`config.mk`:
```
export PLATFORM = ihp-sg13g2
export DESIGN_NAME = muldiv_unit_flat
export DESIGN_NICKNAME = d
export VERILOG_FILES = /design/src/rtl/muldiv_pkg.sv /design/src/rtl/muldiv_if.sv /design/src/rtl/muldiv_unit.sv /design/src/flat_wrapper.sv
export SDC_FILE = /design/constraint.sdc
export NUM_CORES = 1
export LEC_CHECK = 0
export ABC_AREA = 1
export BUFFER_PORTS_ARGS = -buffer_cell sg13g2_buf_2
export CAP_MARGIN = 20
export CELL_PAD_IN_SITES_DETAIL_PLACEMENT = 1
export CELL_PAD_IN_SITES_GLOBAL_PLACEMENT = 1
export CORE_ASPECT_RATIO = 1.75
export CORE_MARGIN = 17
export CORE_UTILIZATION = 47
export DETAILED_ROUTE_END_ITERATION = 6
export MAX_ROUTING_LAYER = Metal4
export PLACE_DENSITY_LB_ADDON = 0.1
export SKIP_LAST_GASP = 1
export SYNTH_ARGS = -nofsm -noshare
export SYNTH_HDL_FRONTEND = slang
export SYNTH_SLANG_ARGS = --single-unit
```
`constraint.sdc`:
```
create_clock -name clk -period 5.4 [get_ports clk]
set_clock_uncertainty 0.15 [all_clocks]
set_input_delay 0 -clock clk [delete_from_list [all_inputs] [get_ports clk]]
set_output_delay 0 -clock clk [all_outputs]
set_load 0.05 [all_outputs]
```
`src/rtl/muldiv_pkg.sv`:
```
// Shared constants for the iterative multiply/divide unit: operation
// encodings, FSM state encodings and the default operand width.
package muldiv_pkg;

  localparam int unsigned DEF_WIDTH = 32;

  localparam logic [1:0] OP_MULT  = 2'b00;
  localparam logic [1:0] OP_MULTU = 2'b01;
  localparam logic [1:0] OP_DIV   = 2'b10;
  localparam logic [1:0] OP_DIVU  = 2'b11;

  localparam logic [1:0] S_IDLE = 2'd0;
  localparam logic [1:0] S_RUN  = 2'd1;
  localparam logic [1:0] S_FIX  = 2'd2;

endpackage

```
`src/rtl/muldiv_if.sv`:
```
// Request/response bundle between the execute stage and the muldiv unit.
interface muldiv_if
  import muldiv_pkg::*;
#(
  parameter int unsigned WIDTH = DEF_WIDTH
) ();

  logic             start;
  logic [1:0]       op;
  logic [WIDTH-1:0] operand_a;
  logic [WIDTH-1:0] operand_b;
  logic             hi_we;
  logic             lo_we;
  logic             busy;
  logic             done;
  logic             div_by_zero;
  logic [WIDTH-1:0] hi;
  logic [WIDTH-1:0] lo;

  modport master (
    output start, op, operand_a, operand_b, hi_we, lo_we,
    input  busy, done, div_by_zero, hi, lo
  );

  modport slave (
    input  start, op, operand_a, operand_b, hi_we, lo_we,
    output busy, done, div_by_zero, hi, lo
  );

endinterface

```
`src/rtl/muldiv_unit.sv`:
```
// Iterative MULT/MULTU/DIV/DIVU unit holding the HI/LO registers.
// Shift-add multiply and restoring divide share one 2*WIDTH accumulator.
// Optional macro FAST_MUL_EN: multiplies complete via a single-cycle
// combinational product instead of the iterative loop.
module muldiv_unit
  import muldiv_pkg::*;
#(
  parameter int unsigned WIDTH = DEF_WIDTH
) (
  input  logic     clk,
  input  logic     rst,
  muldiv_if.slave  bus
);

  localparam int unsigned CYCLES = WIDTH;
  localparam int unsigned CW     = $clog2(CYCLES + 1);
  localparam int unsigned AW     = 2 * WIDTH;

  logic [1:0]       state_q, state_d;
  logic             busy_q, busy_d;
  logic             done_q, done_d;
  logic             dbz_q, dbz_d;
  logic [WIDTH-1:0] hi_q, hi_d;
  logic [WIDTH-1:0] lo_q, lo_d;
  logic [CW-1:0]    cnt_q, cnt_d;
  logic [AW-1:0]    acc_q, acc_d;
  logic [WIDTH-1:0] b_q, b_d;
  logic [WIDTH-1:0] a_q, a_d;
  logic [1:0]       op_q, op_d;
  logic             neg_res_q, neg_res_d;
  logic             neg_rem_q, neg_rem_d;
  logic             zero_q, zero_d;

  logic             a_neg, b_neg;
  logic [WIDTH-1:0] mag_a, mag_b;
  logic [WIDTH:0]   mul_sum;
  logic [AW-1:0]    mul_next;
  logic [WIDTH:0]   div_rem_sh;
  logic [WIDTH:0]   div_diff;
  logic [AW-1:0]    div_next;
  logic [AW-1:0]    prod_fix;
  logic [WIDTH-1:0] quo_fix, rem_fix;

  // Operand magnitudes and signs; unsigned ops never see a negative operand
  assign a_neg = ~bus.op[0] & bus.operand_a[WIDTH-1];
  assign b_neg = ~bus.op[0] & bus.operand_b[WIDTH-1];
  assign mag_a = a_neg ? (~bus.operand_a + WIDTH'(1)) : bus.operand_a;
  assign mag_b = b_neg ? (~bus.operand_b + WIDTH'(1)) : bus.operand_b;

  // One shift-add step: multiplier in the low half, partial product in the high half
  assign mul_sum  = {1'b0, acc_q[AW-1:WIDTH]} + {1'b0, (acc_q[0] ? b_q : '0)};
  assign mul_next = {mul_sum, acc_q[WIDTH-1:1]};

  // One restoring-divide step: remainder in the high half, quotient shifts in low
  assign div_rem_sh = {acc_q[AW-1:WIDTH], acc_q[WIDTH-1]};
  assign div_diff   = div_rem_sh - {1'b0, b_q};
  assign div_next   = div_diff[WIDTH] ? {div_rem_sh[WIDTH-1:0], acc_q[WIDTH-2:0], 1'b0}
                                      : {div_diff[WIDTH-1:0], acc_q[WIDTH-2:0], 1'b1};

  // Sign correction applied when the result is committed
  assign prod_fix = neg_res_q ? (~acc_q + AW'(1)) : acc_q;
  assign quo_fix  = neg_res_q ? (~acc_q[WIDTH-1:0] + WIDTH'(1)) : acc_q[WIDTH-1:0];
  assign rem_fix  = neg_rem_q ? (~acc_q[AW-1:WIDTH] + WIDTH'(1)) : acc_q[AW-1:WIDTH];

`ifdef FAST_MUL_EN
  logic [AW-1:0] fast_prod;
  assign fast_prod = AW'(mag_a) * AW'(mag_b);
`endif

  // Next-state and datapath control
  always_comb begin
    state_d   = state_q;
    busy_d    = busy_q;
    done_d    = 1'b0;
    dbz_d     = dbz_q;
    hi_d      = hi_q;
    lo_d      = lo_q;
    cnt_d     = cnt_q;
    acc_d     = acc_q;
    b_d       = b_q;
    a_d       = a_q;
    op_d      = op_q;
    neg_res_d = neg_res_q;
    neg_rem_d = neg_rem_q;
    zero_d    = zero_q;
    case (state_q)
      S_IDLE: begin
        if (bus.start) begin
          busy_d    = 1'b1;
          cnt_d     = '0;
          dbz_d     = 1'b0;
          op_d      = bus.op;
          a_d       = bus.operand_a;
          neg_res_d = a_neg ^ b_neg;
          neg_rem_d = a_neg;
          zero_d    = (bus.operand_b == '0);
          state_d   = S_RUN;
          if (bus.op[1]) begin
            acc_d = {WIDTH'(0), mag_a};
            b_d   = mag_b;
          end else begin
            acc_d = {WIDTH'(0), mag_b};
            b_d   = mag_a;
`ifdef FAST_MUL_EN
            acc_d   = fast_prod;
            state_d = S_FIX;
`endif
          end
        end else begin
          if (bus.hi_we) hi_d = bus.operand_a;
          if (bus.lo_we) lo_d = bus.operand_a;
        end
      end
      S_RUN: begin
        acc_d = op_q[1] ? div_next : mul_next;
        cnt_d = cnt_q + CW'(1);
        if (cnt_q == CW'(CYCLES - 1)) state_d = S_FIX;
      end
      S_FIX: begin
        if (op_q[1]) begin
          if (zero_q) begin
            lo_d  = '1;
            hi_d  = a_q;
            dbz_d = 1'b1;
          end else begin
            lo_d = quo_fix;
            hi_d = rem_fix;
          end
        end else begin
          hi_d = prod_fix[AW-1:WIDTH];
          lo_d = prod_fix[WIDTH-1:0];
        end
        done_d  = 1'b1;
        busy_d  = 1'b0;
        state_d = S_IDLE;
      end
      default: begin
        state_d = S_IDLE;
        busy_d  = 1'b0;
      end
    endcase
  end

  // State and datapath registers
  always_ff @(posedge clk or posedge rst) begin
    if (rst) begin
      state_q   <= S_IDLE;
      busy_q    <= 1'b0;
      done_q    <= 1'b0;
      dbz_q     <= 1'b0;
      hi_q      <= '0;
      lo_q      <= '0;
      cnt_q     <= '0;
      acc_q     <= '0;
      b_q       <= '0;
      a_q       <= '0;
      op_q      <= '0;
      neg_res_q <= 1'b0;
      neg_rem_q <= 1'b0;
      zero_q    <= 1'b0;
    end else begin
      state_q   <= state_d;
      busy_q    <= busy_d;
      done_q    <= done_d;
      dbz_q     <= dbz_d;
      hi_q      <= hi_d;
      lo_q      <= lo_d;
      cnt_q     <= cnt_d;
      acc_q     <= acc_d;
      b_q       <= b_d;
      a_q       <= a_d;
      op_q      <= op_d;
      neg_res_q <= neg_res_d;
      neg_rem_q <= neg_rem_d;
      zero_q    <= zero_d;
    end
  end

  assign bus.busy        = busy_q;
  assign bus.done        = done_q;
  assign bus.div_by_zero = dbz_q;
  assign bus.hi          = hi_q;
  assign bus.lo          = lo_q;

endmodule

```
`src/flat_wrapper.sv`:
```
// flat-port wrapper written by rule: the top's interface ports become plain ports
module muldiv_unit_flat import muldiv_pkg::*;
#(
  parameter int unsigned WIDTH = DEF_WIDTH
)
  (clk, rst, bus_start, bus_op, bus_operand_a, bus_operand_b, bus_hi_we, bus_lo_we, bus_busy, bus_done, bus_div_by_zero, bus_hi, bus_lo);
  muldiv_if #(.WIDTH(WIDTH)) bus_i ();
  input  logic clk;
  input  logic rst;
  input wire logic [$bits(bus_i.start)-1:0] bus_start;
  input wire logic [$bits(bus_i.op)-1:0] bus_op;
  input wire logic [$bits(bus_i.operand_a)-1:0] bus_operand_a;
  input wire logic [$bits(bus_i.operand_b)-1:0] bus_operand_b;
  input wire logic [$bits(bus_i.hi_we)-1:0] bus_hi_we;
  input wire logic [$bits(bus_i.lo_we)-1:0] bus_lo_we;
  output wire logic [$bits(bus_i.busy)-1:0] bus_busy;
  output wire logic [$bits(bus_i.done)-1:0] bus_done;
  output wire logic [$bits(bus_i.div_by_zero)-1:0] bus_div_by_zero;
  output wire logic [$bits(bus_i.hi)-1:0] bus_hi;
  output wire logic [$bits(bus_i.lo)-1:0] bus_lo;
  assign bus_i.start = bus_start;
  assign bus_i.op = bus_op;
  assign bus_i.operand_a = bus_operand_a;
  assign bus_i.operand_b = bus_operand_b;
  assign bus_i.hi_we = bus_hi_we;
  assign bus_i.lo_we = bus_lo_we;
  assign bus_busy = bus_i.busy;
  assign bus_done = bus_i.done;
  assign bus_div_by_zero = bus_i.div_by_zero;
  assign bus_hi = bus_i.hi;
  assign bus_lo = bus_i.lo;
  muldiv_unit #(.WIDTH(WIDTH)) u_core (.clk(clk), .rst(rst), .bus(bus_i));
endmodule
```
`ihp-sg13g2_excerpts/config.mk`:
```
# Excerpt of ihp-sg13g2/config.mk
# The design's config.mk overrides what is set with ?=.
export DONT_USE_CELLS += \
sg13g2_lgcp_1 \
sg13g2_sighold \
sg13g2_slgcp_1 \
sg13g2_dfrbp_2
export CORE_MARGIN ?= 17.5
export PLACE_DENSITY ?= 0.65
export MIN_ROUTING_LAYER    ?= Metal2
export MAX_ROUTING_LAYER    ?= Metal5
```
`ihp-sg13g2_excerpts/tech.lef`:
```
# Excerpt of ihp-sg13g2/lef/sg13g2_tech.lef
LAYER Metal1
  TYPE ROUTING ;
  DIRECTION HORIZONTAL ;
  PITCH 0.42 ;
  WIDTH 0.16 ;
END Metal1
LAYER Metal2
  TYPE ROUTING ;
  DIRECTION VERTICAL ;
  PITCH 0.48 ;
  WIDTH 0.20 ;
END Metal2
LAYER Metal3
  TYPE ROUTING ;
  DIRECTION HORIZONTAL ;
  PITCH 0.42 ;
  WIDTH 0.20 ;
END Metal3
LAYER Metal4
  TYPE ROUTING ;
  DIRECTION VERTICAL ;
  PITCH 0.48 ;
  WIDTH 0.20 ;
END Metal4
LAYER Metal5
  TYPE ROUTING ;
  DIRECTION HORIZONTAL ;
  PITCH 0.42 ;
  WIDTH 0.20 ;
END Metal5
# Excerpt of ihp-sg13g2/lef/sg13g2_stdcell.lef
SITE CoreSite
  CLASS CORE ;
  SIZE 0.48 BY 3.78 ;
END CoreSite
```
`ihp-sg13g2_excerpts/setRC.tcl`:
```
# Excerpt of ihp-sg13g2/setRC.tcl
# Resistance in kohm and capacitance in pF, per um of wire. Final timing uses extracted values instead.
set_layer_rc -layer Metal2 -resistance 2.53519E-03 -capacitance 1.69121E-04
set_layer_rc -layer Metal3 -resistance 1.54329E-03 -capacitance 1.82832E-04
set_layer_rc -layer Metal4 -resistance 6.31424E-04 -capacitance 1.66454E-04
set_layer_rc -layer Metal5 -resistance 6.84051E-04 -capacitance 8.57431E-05
set_wire_rc -signal -resistance 2.07259E-03 -capacitance 1.73072E-04
set_wire_rc -clock -resistance 2.48603E-03 -capacitance 1.44812E-04
```
`ihp-sg13g2_excerpts/cells.lib`:
```
/* An excerpt, not the whole library; the values are those that the flow read. Cells: for some kinds
   of gate, the type with the most total area after synthesis of the first run. It also covers part
   of the worst setup path after synthesis of the first run. Some of that path's arcs have their
   delay table, in full. Where several tables fit an arc's edges, the slowest sets its delay; tables
   that set no delay on this path are left out. Further tables are examples, with their first few
   index points only. Everything else is left out. */
/* ihp-sg13g2/lib/sg13g2_stdcell_typ_1p20V_25C.lib */
library (sg13g2_stdcell_typ_1p20V_25C) {
  delay_model : table_lookup;
  capacitive_load_unit (1,pf);
  leakage_power_unit : "1pW";
  time_unit : "1ns";
  voltage_unit : "1V";
  nom_temperature : 25;
  nom_voltage : 1.2;
  operating_conditions (sg13g2_stdcell_typ_1p20V_25C) {
    process : 1;
    temperature : 25;
    voltage : 1.2;
  }
  power_lut_template (POWER_7x7ds1) {
    variable_1 : input_transition_time;
    variable_2 : total_output_net_capacitance;
  }
  lu_table_template (TIMING_DELAY_7x7ds1) {
    variable_1 : input_net_transition;
    variable_2 : total_output_net_capacitance;
  }
  power_lut_template (passive_POWER_7x1ds1) {
    variable_1 : input_transition_time;
  }
  cell (sg13g2_a21o_1) {
    area : 12.7008;
    pin (X) {
      direction : "output";
      function : "((A1*A2)+B1)";
      timing () {
        related_pin : "A1";
        timing_sense : positive_unate;
        timing_type : combinational;
        when : "!B1";
        cell_fall (TIMING_DELAY_7x7ds1) {
          index_1 ("0.0186, 0.0966, 0.174, 0.3294, 0.6408, 1.263, 2.5074");
          index_2 ("0.001, 0.0234, 0.039, 0.0648, 0.108, 0.18, 0.3");
          values ( \
            "0.0920313, 0.15567, 0.191379, 0.249237, 0.345431, 0.50541, 0.771917", \
            "0.121914, 0.18623, 0.222115, 0.27992, 0.376049, 0.536137, 0.802504", \
            "0.142003, 0.208081, 0.244239, 0.302252, 0.39852, 0.558587, 0.824769", \
            "0.171254, 0.24099, 0.277612, 0.336056, 0.432499, 0.592608, 0.85904", \
            "0.209216, 0.28636, 0.324124, 0.382978, 0.479533, 0.63979, 0.906487", \
            "0.254496, 0.345753, 0.386177, 0.447115, 0.543385, 0.703412, 0.970003", \
            "0.310362, 0.422948, 0.468375, 0.53322, 0.633791, 0.795325, 1.06228" \
          );
        }
      }
    }
    pin (A1) {
      direction : "input";
      capacitance : 0.00271758;
    }
    pin (A2) {
      direction : "input";
      capacitance : 0.00280734;
    }
    pin (B1) {
      direction : "input";
      capacitance : 0.00263163;
    }
  }
  cell (sg13g2_a21oi_1) {
    area : 9.072;
    cell_leakage_power : 114.477;
    pin (Y) {
      direction : "output";
      function : "!((A1*A2)+B1)";
    }
    pin (A1) {
      direction : "input";
      capacitance : 0.00301392;
    }
    pin (A2) {
      direction : "input";
      capacitance : 0.00304949;
    }
    pin (B1) {
      direction : "input";
      capacitance : 0.00287829;
    }
  }
  cell (sg13g2_buf_16) {
    area : 45.36;
    pin (X) {
      direction : "output";
      function : "A";
      timing () {
        related_pin : "A";
        timing_sense : positive_unate;
        timing_type : combinational;
        cell_fall (TIMING_DELAY_7x7ds1) {
          index_1 ("0.0186, 0.0966, 0.174, 0.3294, 0.6408, 1.263, 2.5074");
          index_2 ("0.001, 0.3744, 0.624, 1.0368, 1.728, 2.88, 4.8");
          values ( \
            "0.0631229, 0.12956, 0.165312, 0.223308, 0.320019, 0.480939, 0.749005", \
            "0.100157, 0.167888, 0.203552, 0.261638, 0.358405, 0.519348, 0.78702", \
            "0.124746, 0.194519, 0.230303, 0.288416, 0.385101, 0.546034, 0.813954", \
            "0.160312, 0.234926, 0.270804, 0.328902, 0.425571, 0.586231, 0.854067", \
            "0.208986, 0.292811, 0.329244, 0.386726, 0.482565, 0.643289, 0.910704", \
            "0.26891, 0.367907, 0.406347, 0.464199, 0.560185, 0.719694, 0.985989", \
            "0.346639, 0.465055, 0.50836, 0.569306, 0.66554, 0.826143, 1.0922" \
          );
        }
      }
    }
    pin (A) {
      direction : "input";
      capacitance : 0.0170499;
    }
  }
  cell (sg13g2_dfrbpq_1) {
    area : 48.9888;
    cell_leakage_power : 510.516;
    pin (Q) {
      direction : "output";
      function : "IQ";
    }
    pin (CLK) {
      direction : "input";
      capacitance : 0.00276968;
      internal_power () {
        rise_power (passive_POWER_7x1ds1) {
          index_1 ("0.0186, 0.0966");
          values ( \
            "0.0110468, 0.0106605" \
          );
        }
      }
    }
    pin (D) {
      direction : "input";
      capacitance : 0.00141962;
    }
    pin (RESET_B) {
      direction : "input";
      capacitance : 0.00508666;
    }
    ff (IQ,IQN) {
      clear : "RESET_B'";
      clocked_on : "CLK";
      next_state : "D";
    }
  }
  cell (sg13g2_nand2_1) {
    area : 7.2576;
    cell_leakage_power : 81.2456;
    pin (Y) {
      direction : "output";
      function : "!(A*B)";
    }
    pin (A) {
      direction : "input";
      capacitance : 0.00288593;
    }
    pin (B) {
      direction : "input";
      capacitance : 0.00297812;
    }
  }
  cell (sg13g2_nand3_1) {
    area : 9.072;
    pin (Y) {
      direction : "output";
      function : "!(A*B*C)";
      timing () {
        related_pin : "A";
        timing_sense : negative_unate;
        timing_type : combinational;
        cell_fall (TIMING_DELAY_7x7ds1) {
          index_1 ("0.0186, 0.0966, 0.174, 0.3294, 0.6408, 1.263, 2.5074");
          index_2 ("0.001, 0.0234, 0.039, 0.0648, 0.108, 0.18, 0.3");
          values ( \
            "0.0439296, 0.180243, 0.273306, 0.426913, 0.684112, 1.11264, 1.82685", \
            "0.0694206, 0.217081, 0.310674, 0.464647, 0.722055, 1.15111, 1.86538", \
            "0.0856332, 0.252329, 0.347774, 0.502035, 0.759518, 1.18809, 1.90242", \
            "0.108146, 0.311207, 0.416124, 0.575859, 0.834069, 1.2623, 1.97746", \
            "0.140848, 0.401689, 0.527262, 0.708536, 0.98259, 1.41476, 2.12781", \
            "0.187646, 0.531913, 0.692326, 0.915855, 1.23504, 1.70455, 2.43509", \
            "0.254861, 0.712685, 0.926169, 1.21319, 1.61689, 2.17871, 2.99382" \
          );
        }
      }
    }
    pin (A) {
      direction : "input";
      capacitance : 0.00287977;
    }
    pin (B) {
      direction : "input";
      capacitance : 0.00300949;
    }
    pin (C) {
      direction : "input";
      capacitance : 0.00297917;
    }
  }
  cell (sg13g2_o21ai_1) {
    area : 9.072;
    cell_leakage_power : 126.64;
    pin (Y) {
      direction : "output";
      function : "!((A1+A2)*B1)";
      internal_power () {
        related_pin : "B1";
        rise_power (POWER_7x7ds1) {
          index_1 ("0.0186, 0.0966, 0.174");
          index_2 ("0.001, 0.0234, 0.039");
          values ( \
            "0.00172614, 0.00224959, 0.00224182", \
            "0.00156982, 0.00200902, 0.00204874", \
            "0.00172095, 0.00186158, 0.00200056" \
          );
        }
      }
    }
    pin (A1) {
      direction : "input";
      capacitance : 0.00337155;
    }
    pin (A2) {
      direction : "input";
      capacitance : 0.0033406;
    }
    pin (B1) {
      direction : "input";
      capacitance : 0.00320963;
    }
  }
}
```
======== Yosys cells after proc, flatten, opt, wreduce, memory -nomap -nowiden ========
Index checks and enable logic that the tools add are counted.
operators by class
  multiplexer cells ....................... 34
  bitwise gates (word level) .............. 10
  reduce and logical (&&, ||, !) cells .... 11
  eq/ne operators ......................... 10
  add/subtract/negate cells ............... 8
operator list
  operator                                        number
  2-to-1 mux 32 bit                               15
  2-to-1 mux 64 bit                               4
  adder 32 x 1 -> 32 bit (second input constant)  4
  inverter 32 bit                                 4
  one-hot mux 32 bit (2 select lines)             2
  one-hot mux 64 bit (2 select lines)             1
  adder 64 x 1 -> 64 bit (second input constant)  1
  inverter 64 bit                                 1
  adder 32 x 32 -> 33 bit                         1
  subtractor 33 x 32 -> 33 bit                    1
  logical NOT 32 bit                              1
  one-hot mux 6 bit (2 select lines)              1
  != test 2 bit (second input constant)           4
  AND reduction 2 bit                             4
  adder 6 x 1 -> 6 bit (second input constant)    1
  == test 6 x 5 -> 1 bit (second input constant)  1
  2-to-1 mux 6 bit                                1
  != test 2 x 1 -> 1 bit (second input constant)  3
  AND reduction 3 bit                             2
  2-to-1 mux 1 bit                                5
  2-to-1 mux 2 bit                                2
  one-hot mux 1 bit (2 select lines)              2
  one-hot mux 2 bit (2 select lines)              1
  AND reduction 4 bit                             1
  7 further kinds                                 10
word-level totals
  flip-flop bits (word level) ............. 208
  word-level logic and storage cells ...... 87
  output and inout port bits .............. 67
  input bits .............................. 71

======== Longest topological paths before layout ========
Gate-level depths: netlist of the first run.
  word-level depth ........................ 6
  depth in mapped cells ................... 44
  depth with buffers taken out ............ 42

======== Least setup slack after synthesis of the first run ========
No wires, ideal clock.
  kind .................................... register to register
  start ................................... reg u_core.acc_q[0]
  end ..................................... reg u_core.hi_q[7] (netlist: u_core.bus.hi[7])
  buffers on the path ..................... 3
  arrival time ............................ 3106 ps
  clock period less this slack ............ 3384 ps
  data required time ...................... 5122 ps
  slack ................................... 2016 ps
  library setup time ...................... 128 ps
  stages on the path, launching flop included .. 44
  cell sequence ........................... dfrbpq_1 -> buf_16 -> nor2_2 -> nand3_1 -> nor2_2 -> inv_2 -> nor2_2 -> inv_2 -> nor2_2 -> nand3_1 -> nor2_2 -> inv_2 -> nor2_2 -> inv_2 -> nor2_2 -> nand2_2 -> nor2_2 -> inv_2 -> (+8 left out) -> nor3_2 -> nand4_1 -> inv_2 -> nand2_2 -> nor2_2 -> nand3_1 -> nor2_2 -> inv_2 -> nor2_2 -> nand2_2 -> buf_8 -> inv_16 -> buf_16 -> a21oi_2 -> a21oi_1 -> o21ai_1 -> a21o_1 -> a22oi_1
on the way
  longest elaborated chain between the ends .. 5
RTL lines
  element                              line                text
  start: declaration                   muldiv_unit.sv:26   logic [AW-1:0] acc_q, acc_d;
  start signal: assignment             muldiv_unit.sv:154  acc_q <= '0;
  start signal: assignment             muldiv_unit.sv:169  acc_q <= acc_d;
  inverter 64 bit                      muldiv_unit.sv:61   assign prod_fix = neg_res_q ? (~acc_q + AW'(1)) : acc_q;
  adder 64 x 1 -> 64 bit               muldiv_unit.sv:61
  2-to-1 mux 64 bit                    muldiv_unit.sv:61
  2-to-1 mux 32 bit                    muldiv_unit.sv:120  if (op_q[1]) begin
  one-hot mux 32 bit (2 select lines)  muldiv_unit.sv:86   case (state_q)
  end signal: assignment               muldiv_unit.sv:166  hi_q <= hi_d;
  end: declaration                     muldiv_unit.sv:23   logic [WIDTH-1:0] hi_q, hi_d;
Every way passes these cells.
A chain may end at the register's enable or synchronous reset.

======== Cells and area after synthesis of the first run, for the excerpt's cell types ========
cells by type
  library cell                   number  area of all instances (sq um)
  dfrbpq_1                       207     10140.7
  o21ai_1                        329     2984.7
  a21oi_1                        274     2485.7
  nand2_1                        290     2104.7
  nand3_1                        164     1487.8
  a21o_1                         34      431.8
  buf_16                         3       136.1
  types not in the excerpt (27)  1233    10567.3
  total                          2534    30338.8

======== Cell delays on the worst setup path before layout of the first run ========
No wires, ideal clock.
launch
  kind .................................... register to register
  clock arrival at the launching flip-flop .. 0.0000 ns
arcs
  library cell    pins      edge in and out  input slew (ns)  fanout  load (pF)  cell delay (ns)  output arrival (ns)
  dfrbpq_1        CLK -> Q  rise -> fall     0.0000           1       0.0168     0.1839           0.1839
  buf_16          A -> X    fall -> fall     0.0597           10      0.0315     0.0881           0.2720
  nor2_2          A -> Y    fall -> rise     0.0232           4       0.0117     0.0728           0.3448
  nand3_1         A -> Y    rise -> fall     0.0695           3       0.0113     0.1269           0.4718
  nor2_2          B -> Y    fall -> rise     0.1215           2       0.0093     0.0874           0.5592
  inv_2           A -> Y    rise -> fall     0.0730           2       0.0083     0.0410           0.6001
  nor2_2          B -> Y    fall -> rise     0.0282           2       0.0093     0.0595           0.6596
  inv_2           A -> Y    rise -> fall     0.0588           2       0.0083     0.0370           0.6967
  nor2_2          B -> Y    fall -> rise     0.0258           4       0.0116     0.0659           0.7626
  nand3_1         A -> Y    rise -> fall     0.0680           3       0.0113     0.1263           0.8889
  nor2_2          B -> Y    fall -> rise     0.1214           2       0.0093     0.0873           0.9762
  inv_2           A -> Y    rise -> fall     0.0730           2       0.0083     0.0409           1.0172
  (+20 left out)  --        --               --               --      --         --               --
  nor2_2          B -> Y    fall -> rise     0.1216           2       0.0093     0.0874           2.3997
  inv_2           A -> Y    rise -> fall     0.0730           2       0.0083     0.0410           2.4406
  nor2_2          B -> Y    fall -> rise     0.0282           3       0.0115     0.0662           2.5069
  nand2_2         A -> Y    rise -> fall     0.0666           1       0.0084     0.0590           2.5659
  buf_8           A -> X    fall -> fall     0.0457           10      0.0731     0.1015           2.6674
  inv_16          A -> Y    fall -> rise     0.0432           6       0.0493     0.0337           2.7010
  buf_16          A -> X    rise -> rise     0.0259           10      0.0552     0.0702           2.7712
  a21oi_2         A1 -> Y   rise -> fall     0.0279           2       0.0062     0.0507           2.8219
  a21oi_1         A1 -> Y   fall -> rise     0.0449           1       0.0033     0.0693           2.8912
  o21ai_1         B1 -> Y   rise -> fall     0.0750           1       0.0027     0.0539           2.9451
  a21o_1          A1 -> X   fall -> fall     0.0419           1       0.0030     0.1065           3.0517
  a22oi_1         B2 -> Y   fall -> rise     0.0283           1       0.0014     0.0548           3.1064
end of the path
  arrival time ............................ 3.1064 ns
  data required time ...................... 5.1222 ns
  slack ................................... 2.0157 ns

==> impl_metrics.json, run 1 <==
{
  "grt_max_degree": 9,
  "synth_compound_area_share_pct": 26.2,
  "hold_class": "in -> reg",
  "final.min_clock_period_ns": 4.88,
  "io_buffers": 137,
  "fmax_mhz": 205,
  "period_share_pct": 90.4,
  "dieArea_sq_um": 83700,
  "synth_area_sq_um": 30300,
  "grt_pass1_wl_mm": 133,
  "layout.nets": 2857,
  "tns_ns": 0,
  "initial_core_util_pct": 47.6,
  "synthTopCellsByCount": "329 x o21ai_1, 313 x inv_1, 290 x nand2_1, 274 x a21oi_1, 207 x dfrbpq_1",
  "place_congestion": 0.655,
  "critPathArrivalTime_ns": 4.86,
  "hpwl_mm": 69.6,
  "max_stage_delay_ns": 0.43,
  "synth_xor_area_share_pct": 4.40,
  "synthMuxAreaShare_pct": 0.0598,
  "cts_tree": "built",
  "p_per_area_nw_per_um2": 286,
  "clk_latency_ns": 0.26,
  "avgRoutedWirePerCell_um": 31.5,
  "drc_errors": 0,
  "maxCapViolations": 0,
  "syn_nets": 2605,
  "synthFlopType": "dfrbpq_1",
  "path_buf_inv": 14,
  "utilization_pct": 53.6,
  "die_w_um": 226,
  "antenna_found_initial": 0,
  "synth-seq-cells": 207,
  "worstPathRequired_ns": 5.38,
  "layout-drive-gt1-share_pct": 9.62,
  "r2r_start": "u_core.acc_q[0]",
  "crit_path_frequent_cell": "inv_1",
  "report.final.slew_viol_count": 0,
  "dr.pass1.iters": 5,
  "rows": 88,
  "crit_family": "simple AND/OR/NAND/NOR gates",
  "core_sq_um": 63700,
  "ioPinCount": 138,
  "ir_drop_uv": 9170,
  "grt_pass1_vias": 18200,
  "tightest_slew_ns": 0.489,
  "ys_seq_area_share_pct": 33.4,
  "maxSlewHeadroom_pct": 80.5,
  "cp_max_fo": 3,
  "fillCellCount": 4726,
  "crit_path_start": "bus_operand_b[2]",
  "via_count": 18500,
  "p_leak_nw": 1740,
  "synth.most_common_cell": "o21ai_1",
  "syn_area_per_cell_sq_um": 12.0,
  "min_from": "bus_lo_we",
  "fin_ws_ns": 0.518,
  "grt-ovfl-total": 0,
  "areaGrowthSynthToFinish_pct": 12.6,
  "yosysUniqueCellTypes": 34,
  "drv_fanout": 0,
  "cts_buffers": 31,
  "ant_nets": 0,
  "postRouteWirelength_mm": 87.9,
  "ys_warn_count": 1,
  "synth-simple-area-share_pct": 23.6,
  "synth_area_leaders": "dfrbpq_1 33%, o21ai_1 9.8%, a21oi_1 8.2%",
  "pre_cts_ws_ns": 1.09,
  "rsz0062_at_grt": "false",
  "cp-end-kind": "register",
  "cts_max_level": 2,
  "criticalPathCategory": "in -> reg",
  "die-height_um": 370,
  "hold_violations": 0,
  "cts_buffer_depth": 3,
  "slowest_stage": "dlygate4sd3_1",
  "synth_comb_area_leader": "compound AO/OA/AOI/OAI gates",
  "syn_inst": 2534,
  "drtIter0Drc": 1252,
  "startpoint_type": "primary input",
  "clkTransAtPathRegs_ns": 0.02,
  "num_tap_cells": 0,
  "cts_sinks": 207,
  "synth_top_area_share_pct": 33.4,
  "n_antenna_cell": 0,
  "grt_use_total_pct": 18.7,
  "synth_largest_area_cell": "dfrbpq_1",
  "cts-root-buf": "buf_16",
  "status": "completed",
  "setup_violations": 0,
  "avgViaCountPerCell": 6.62
}
## power by group
group	internal, mW	switching (mW)
clock network	0.890	0.500
registers	3.11	0.458
logic	1.61	3.21
total	5.60	4.17
## tightest hold or removal path, delay by kind of cell
kind            cells  cell delay (ns)
buf+inv             1             0.05
compound gates      2             0.32
## kinds of logic (layout without fill, tap and decap cells)
logic type / count (synthesis) / count (layout)
AND/OR/NAND/NOR: 860 / 860
XOR/XNOR: 92 / 92
buffers and inverters: 562 / 815
flip-flops: 207 / 207
AO/OA/AOI/OAI: 812 / 812
multiplexers: 1 / 1
## path summary, 6_finish.rpt
kind / endpoint / slack, ns / cells past startpoint
max: u_core.zero_q / 0.52 / 39
min: u_core.bus.lo[11] / 0.03 / 3
max reg2reg: u_core.bus.hi[2] / 0.99 / 40
min reg2reg: u_core.cnt_q[4] / 0.15 / 2
max in group asynchronous: u_core.acc_q[32] / 3.47 / 8
min in group asynchronous: u_core.acc_q[24] / 0.35 / 3
## per-layer routing
layer   global-route usage, %  vias to the layer above  routed length [um]  part of all wire, %
Metal1                      -                     9071                   -                    -
Metal2                   37.0                     8816               48800                   56
Metal3                   19.0                      563               35100                   40
Metal4                  0.150                        0                3970                  4.5
Metal5                      -                        -                   0                    0
## sequential cells by signal (all words and copies together), names as in the netlist
register,count
u_core.acc_q,64
u_core.a_q,32
u_core.b_q,32
u_core.bus.hi,32
u_core.bus.lo,32
u_core.cnt_q,6
u_core.state_q,2
u_core.bus.busy,1
u_core.bus.div_by_zero,1
u_core.bus.done,1
u_core.neg_rem_q,1
u_core.neg_res_q,1
u_core.op_q,1
u_core.zero_q,1
## cell type report
| type | instances | area, sq um | share of cell area (%) |
|---|---|---|---|
| multi-input cells | 1765 | 16500 | 48.2 |
| flip-flops and latches | 207 | 10100 | 29.7 |
| repair buffers | 446 | 4170 | 12.2 |
| inverters | 335 | 1890 | 5.53 |
| clock buffers | 33 | 1500 | 4.38 |
| clock inverters | 1 | 5.44 | 0.0159 |
## repair_timing
action / CTS / global route
hold endpoints to repair: 160 / 0
setup buffers: 0 / 0
setup endpoints to repair: 0 / 1
resized for setup: 0 / 1
hold buffers: 75 / 0
## layout by cell type (no fill, tap or decap), types with 59 or more instances in the layout
master           n
o21ai_1        329
inv_1          314
nand2_1        290
a21oi_1        274
buf_1          234
dfrbpq_1       207
nor2_1         180
nand3_1        164
a22oi_1        138
buf_2          137
dlygate4sd3_1   75
nor3_1          59
## metrics by stage
step	cell area, sq um	instances	hold WS, ns	total power, mW
2_1_floorplan	30300	2534	-0.0506	6.90
3_3_place_gp	31400	2678	0.0601	8.08
3_5_place_dp	31400	2678	0.0665	8.26
4_1_cts	34200	2787	0.00551	9.72
5_1_grt	34200	2787	0.0268	10.4
6_report	34200	2787	0.0316	9.78
Note: power is estimated with default switching activity, not from simulation.
==> run 2, diff against run 1 <==
--- a/config.mk
+++ b/config.mk
@@ -8,11 +8,11 @@
 export ABC_AREA = 1
 export BUFFER_PORTS_ARGS = -buffer_cell sg13g2_buf_2
 export CAP_MARGIN = 20
-export CELL_PAD_IN_SITES_DETAIL_PLACEMENT = 1
-export CELL_PAD_IN_SITES_GLOBAL_PLACEMENT = 1
+export CELL_PAD_IN_SITES_DETAIL_PLACEMENT = 2
+export CELL_PAD_IN_SITES_GLOBAL_PLACEMENT = 2
 export CORE_ASPECT_RATIO = 1.75
 export CORE_MARGIN = 17
-export CORE_UTILIZATION = 47
+export CORE_UTILIZATION = 38
 export DETAILED_ROUTE_END_ITERATION = 6
 export MAX_ROUTING_LAYER = Metal4
 export PLACE_DENSITY_LB_ADDON = 0.1
==> impl_metrics.json, run 2 (synthesis gave the netlist of run 1 again) <==
{
  "rows": 98,
  "final.min_clock_period_ns": 5.02,
  "rsz0062_at_grt": "false",
  "pre_cts_ws_ns": 0.945,
  "ant_nets": 0,
  "cts_buffer_depth": 3,
  "p_leak_nw": 2880,
  "grt_max_degree": 9,
  "mostFrequentLayoutCell": "o21ai_1",
  "status": "completed",
  "avgViaCountPerCell": 6.50,
  "fillCellCount": 5602,
  "cts-root-buf": "buf_16",
  "grt_pass1_vias": 19000,
  "drtIter0Drc": 987,
  "hpwl_mm": 77.6,
  "max_stage_delay_ns": 0.44,
  "cts_buffers": 31,
  "wl_metal2_mm": 55.7,
  "dr.pass1.iters": 5,
  "maxCapViolations": 0,
  "via_count": 18100,
  "avgRoutedWirePerCell_um": 34.5,
  "layout-drive-gt1-share_pct": 9.70,
  "grt_pass1_wl_mm": 144,
  "worstPathRequired_ns": 5.37,
  "routed-wl-metal3_mm": 38.1,
  "setup_violations": 0,
  "startpoint_type": "primary input",
  "ioPinCount": 138,
  "cts_tree": "built",
  "cp_max_fo": 3,
  "report.final.slew_viol_count": 0,
  "crit_path_frequent_cell": "inv_1",
  "die-height_um": 408,
  "dieArea_sq_um": 101000,
  "cp-end-kind": "register",
  "n_antenna_cell": 0,
  "dr_wl_metal4_mm": 2.19,
  "period_share_pct": 92.9,
  "drc_errors": 0,
  "num_tap_cells": 0,
  "hold_violations": 0,
  "slowest_stage": "dlygate4sd3_1",
  "layout.nets": 2854,
  "top_register": "u_core.acc_q",
  "criticalPathCategory": "in -> reg",
  "clkTransAtPathRegs_ns": 0.03,
  "areaGrowthSynthToFinish_pct": 12.5,
  "grt_use_total_pct": 17.0,
  "crit_family": "simple AND/OR/NAND/NOR gates",
  "hold_class": "in -> reg",
  "initial_core_util_pct": 38.4,
  "fin_ws_ns": 0.385,
  "ir_drop_uv": 10500,
  "antenna_found_initial": 0,
  "p_per_area_nw_per_um2": 289,
  "cts_max_level": 2,
  "critPathArrivalTime_ns": 4.99,
  "io_buffers": 137,
  "fmax_mhz": 199,
  "tightest_slew_ns": 0.632,
  "path_buf_inv": 15,
  "tns_ns": 0,
  "seqCellArea_sq_um": 10100,
  "maxSlewHeadroom_pct": 74.8,
  "final_cell_mix": "329 x o21ai_1, 314 x inv_1, 290 x nand2_1",
  "cts_sinks": 207,
  "postRouteWirelength_mm": 96.0,
  "clk_latency_ns": 0.26,
  "drv_fanout": 0,
  "core_sq_um": 78900,
  "die_w_um": 248,
  "place_congestion": 0.627,
  "multiInputGateArea_sq_um": 16500,
  "largest_reg_flops": 64,
  "grt-ovfl-total": 0
}
## run 2: cell count changes in the layout (fill, tap and decap cells not counted), sizes merged
cell,change
dlygate4sd3,-3
## run 2: per-stage QoR
| step | power (mW) | utilization [%] | hold WS, ns | area (sq um) | std cells |
|---|---|---|---|---|---|
| after global routing | 10.5 | 43.2 | 0.0407 | 34100 | 2784 |
| final | 9.85 | 43.2 | 0.0482 | 34100 | 2784 |
| after global placement | 8.19 | 39.8 | 0.0641 | 31400 | 2677 |
| after detailed placement | 8.38 | 39.8 | 0.0727 | 31400 | 2677 |
| after floorplan | 6.90 | - | -0.0506 | 30300 | 2534 |
| after CTS | 9.85 | 43.2 | 0.00386 | 34100 | 2783 |
## run 2: what timing repair did
action / CTS / global route
endpoints found under the setup margin: 0 / 1
endpoints found under the hold margin: 162 / 0
gates resized for setup: 0 / 1
hold buffers: 72 / 0
setup buffers: 0 / 1
## run 2: worst register-to-register path, delay by kind of cell, from the launching register on
kind | cells | stage delay [ns]
DFF | 1 | 0.19
AOI/OAI and AO/OA | 5 | 0.50
buffers and inverters | 15 | 1.19
and+or+nand+nor | 16 | 2.31
## run 2: final timing paths
kind | startpoint | endpoint | slack, ns | depth (start not counted)
hold reg to reg | u_core.cnt_q[5] | u_core.state_q[1] | 0.14 | 1
max in group asynchronous | rst | u_core.b_q[0] | 3.29 | 9
setup reg to reg | u_core.acc_q[33] | u_core.bus.hi[31] | 0.95 | 36
setup / recovery | bus_operand_b[0] | u_core.zero_q | 0.38 | 40
hold / removal | bus_lo_we | u_core.bus.lo[10] | 0.05 | 3
min in group asynchronous | rst | u_core.bus.lo[21] | 0.39 | 4
## run 2: area by class of cell
cell class | count | share of cell area (%)
timing repair buffer | 443 | 12.1
inverter | 335 | 5.54
multi-input combinational | 1765 | 48.3
clock inverter | 1 | 0.0159
clock buffer | 33 | 4.39
sequential | 207 | 29.7
## run 2: per-layer routing
layer   up-vias  global-route usage, %  part of all wire, %
Metal1     9069                      -                    -
Metal5        -                      -                    0
Metal4        0                  0.124                  2.3
Metal2     8724                   33.4                   58
Metal3      294                   17.3                   40
## run 2: power by group
part / switching (mW) / internal, mW
Clock: 0.501 / 0.890
Sequential: 0.457 / 3.11
Combinational: 3.29 / 1.60
Total: 4.25 / 5.60
==> run 3, diff against run 2 <==
==> constraint.sdc (replaced) <==
create_clock -name clk -period 5.4 [get_ports clk]
set_clock_uncertainty 0.15 [all_clocks]
set_input_delay 0.27 -clock clk [delete_from_list [all_inputs] [get_ports clk]]
set_output_delay 0.27 -clock clk [all_outputs]
set_load 0.05 [all_outputs]
==> impl_metrics.json, run 3 (synthesis gave the netlist of run 1 again) <==
{
  "hold_class": "in -> reg",
  "avgRoutedWirePerCell_um": 34.3,
  "wl_metal2_mm": 53.5,
  "ant_nets": 0,
  "grt_max_degree": 9,
  "drv_fanout": 0,
  "grt_use_total_pct": 16.6,
  "maxSlewHeadroom_pct": 75.0,
  "hpwl_mm": 77.2,
  "clkTransAtPathRegs_ns": 0.03,
  "place_congestion": 0.631,
  "areaGrowthSynthToFinish_pct": 8.57,
  "critPathArrivalTime_ns": 4.44,
  "n_antenna_cell": 0,
  "internal_power_mw": 5.57,
  "max_stage_delay_ns": 0.35,
  "maxCapViolations": 0,
  "fin_ws_ns": 0.960,
  "slowest_stage": "buf_1",
  "post_cts_resized": 0,
  "cts_max_level": 2,
  "pre_cts_ws_ns": 1.01,
  "dr.pass1.iters": 5,
  "hold_slack_ns": 0.0901,
  "cts_setup_buffers": 0,
  "cp_max_fo": 8,
  "cts-root-buf": "buf_16",
  "io_buffers": 137,
  "cts_sinks": 207,
  "clk_latency_ns": 0.26,
  "ctsHoldBuffers": 0,
  "pwr-share-comb_pct": 49.4,
  "setup_violations": 0,
  "hold_violations": 0,
  "cts_buffer_depth": 3,
  "largest_reg_flops": 64,
  "crit_path_frequent_cell": "nand2_1",
  "die-height_um": 408,
  "avgViaCountPerCell": 6.54,
  "p_leak_nw": 2930,
  "status": "completed",
  "path_depth": 39,
  "core_sq_um": 78900,
  "cts_tree": "built",
  "p_sw_mw": 4.23,
  "ioPinCount": 138,
  "rsz0062_at_grt": "false",
  "layout-drive-gt1-share_pct": 9.84,
  "grt_pass1_vias": 18700,
  "antenna_found_initial": 0,
  "fmax_mhz": 225,
  "report.final.slew_viol_count": 0,
  "final_cells": 2713,
  "worst-r2r-cell-count": 39,
  "layout.nets": 2783,
  "path_buf_inv": 1,
  "initial_core_util_pct": 38.4,
  "startpoint_type": "register",
  "p_seq_share_pct": 36.3,
  "num_tap_cells": 0,
  "cts_buffers": 31,
  "p_per_area_nw_per_um2": 298,
  "grt-ovfl-total": 0,
  "drtIter0Drc": 1051,
  "grt_pass1_wl_mm": 141,
  "mostFrequentLayoutCell": "o21ai_1",
  "postRouteWirelength_mm": 93.2,
  "switching_share_pct": 43.2,
  "via_count": 17700,
  "routed-wl-metal3_mm": 37.8,
  "tns_ns": 0,
  "rows": 98,
  "cp-end-kind": "register",
  "final_cell_mix": "329 x o21ai_1, 314 x inv_1, 290 x nand2_1",
  "power.total_mw": 9.80,
  "tightest_slew_ns": 0.627,
  "worstPathRequired_ns": 5.40,
  "crit_family": "simple AND/OR/NAND/NOR gates",
  "dr_wl_metal4_mm": 1.88,
  "ff2ff_setup_slack_ns": 0.96,
  "ir_drop_uv": 14900,
  "die_w_um": 248,
  "dieArea_sq_um": 101000,
  "drc_errors": 0,
  "final.min_clock_period_ns": 4.44,
  "place_inst": 2679,
  "clkPwrFrac_pct": 14.3,
  "min_path_cells": 3,
  "criticalPathCategory": "reg -> reg",
  "period_share_pct": 82.2,
  "top_register": "u_core.acc_q"
}
## run 3: path summary, 6_finish.rpt
path,startpoint,end
worst max register to register,u_core.acc_q[0],u_core.acc_q[62]
worst min-delay path,bus_operand_a[22],u_core.a_q[22]
max in group asynchronous,rst,u_core.bus.busy
min in group asynchronous,rst,u_core.bus.lo[24]
worst max-delay path,u_core.acc_q[0],u_core.acc_q[62]
worst min register to register,u_core.cnt_q[5],u_core.state_q[1]
## run 3: routing by layer
layer   track usage (%)  share of wire [%]  up-vias
Metal1                -                  -     8946
Metal2             32.2                 57     8506
Metal3             17.2                 41      283
Metal4           0.0941                2.0        0
Metal5                -                  0        -
## run 3: final cells by class
cell class	instances	area, sq um
fillers	5626	46000
multi-input cells	1765	16500
flip-flops and latches	207	10100
repair buffers	372	2950
inverters	335	1890
clock buffers	33	1500
clock inverters	1	5.44
## run 3: power by group through the flow
stage / Combinational (mW) / Clock, mW / Sequential, mW
floorplan: 3.29 / 0 / 3.61
global placement: 4.63 / 0 / 3.56
detailed placement: 4.80 / 0 / 3.58
CTS: 4.84 / 1.40 / 3.57
global route: 5.41 / 1.45 / 3.63
finish: 4.84 / 1.40 / 3.56
## run 3: per-stage QoR
step                      utilization, %  cell area [sq um]
after floorplan                        -              30300
after global routing                41.7              32900
final                               41.7              32900
after global placement              39.8              31400
after CTS                           41.7              32900
after detailed placement            39.8              31400
## run 3: worst register-to-register path: cells and delay by family (launching register included)
family,cells,stage delay [ns]
AO/OA/AOI/OAI,1,0.25
buffers and inverters,1,0.35
flip-flops,1,0.27
AND/OR/NAND/NOR,37,3.30
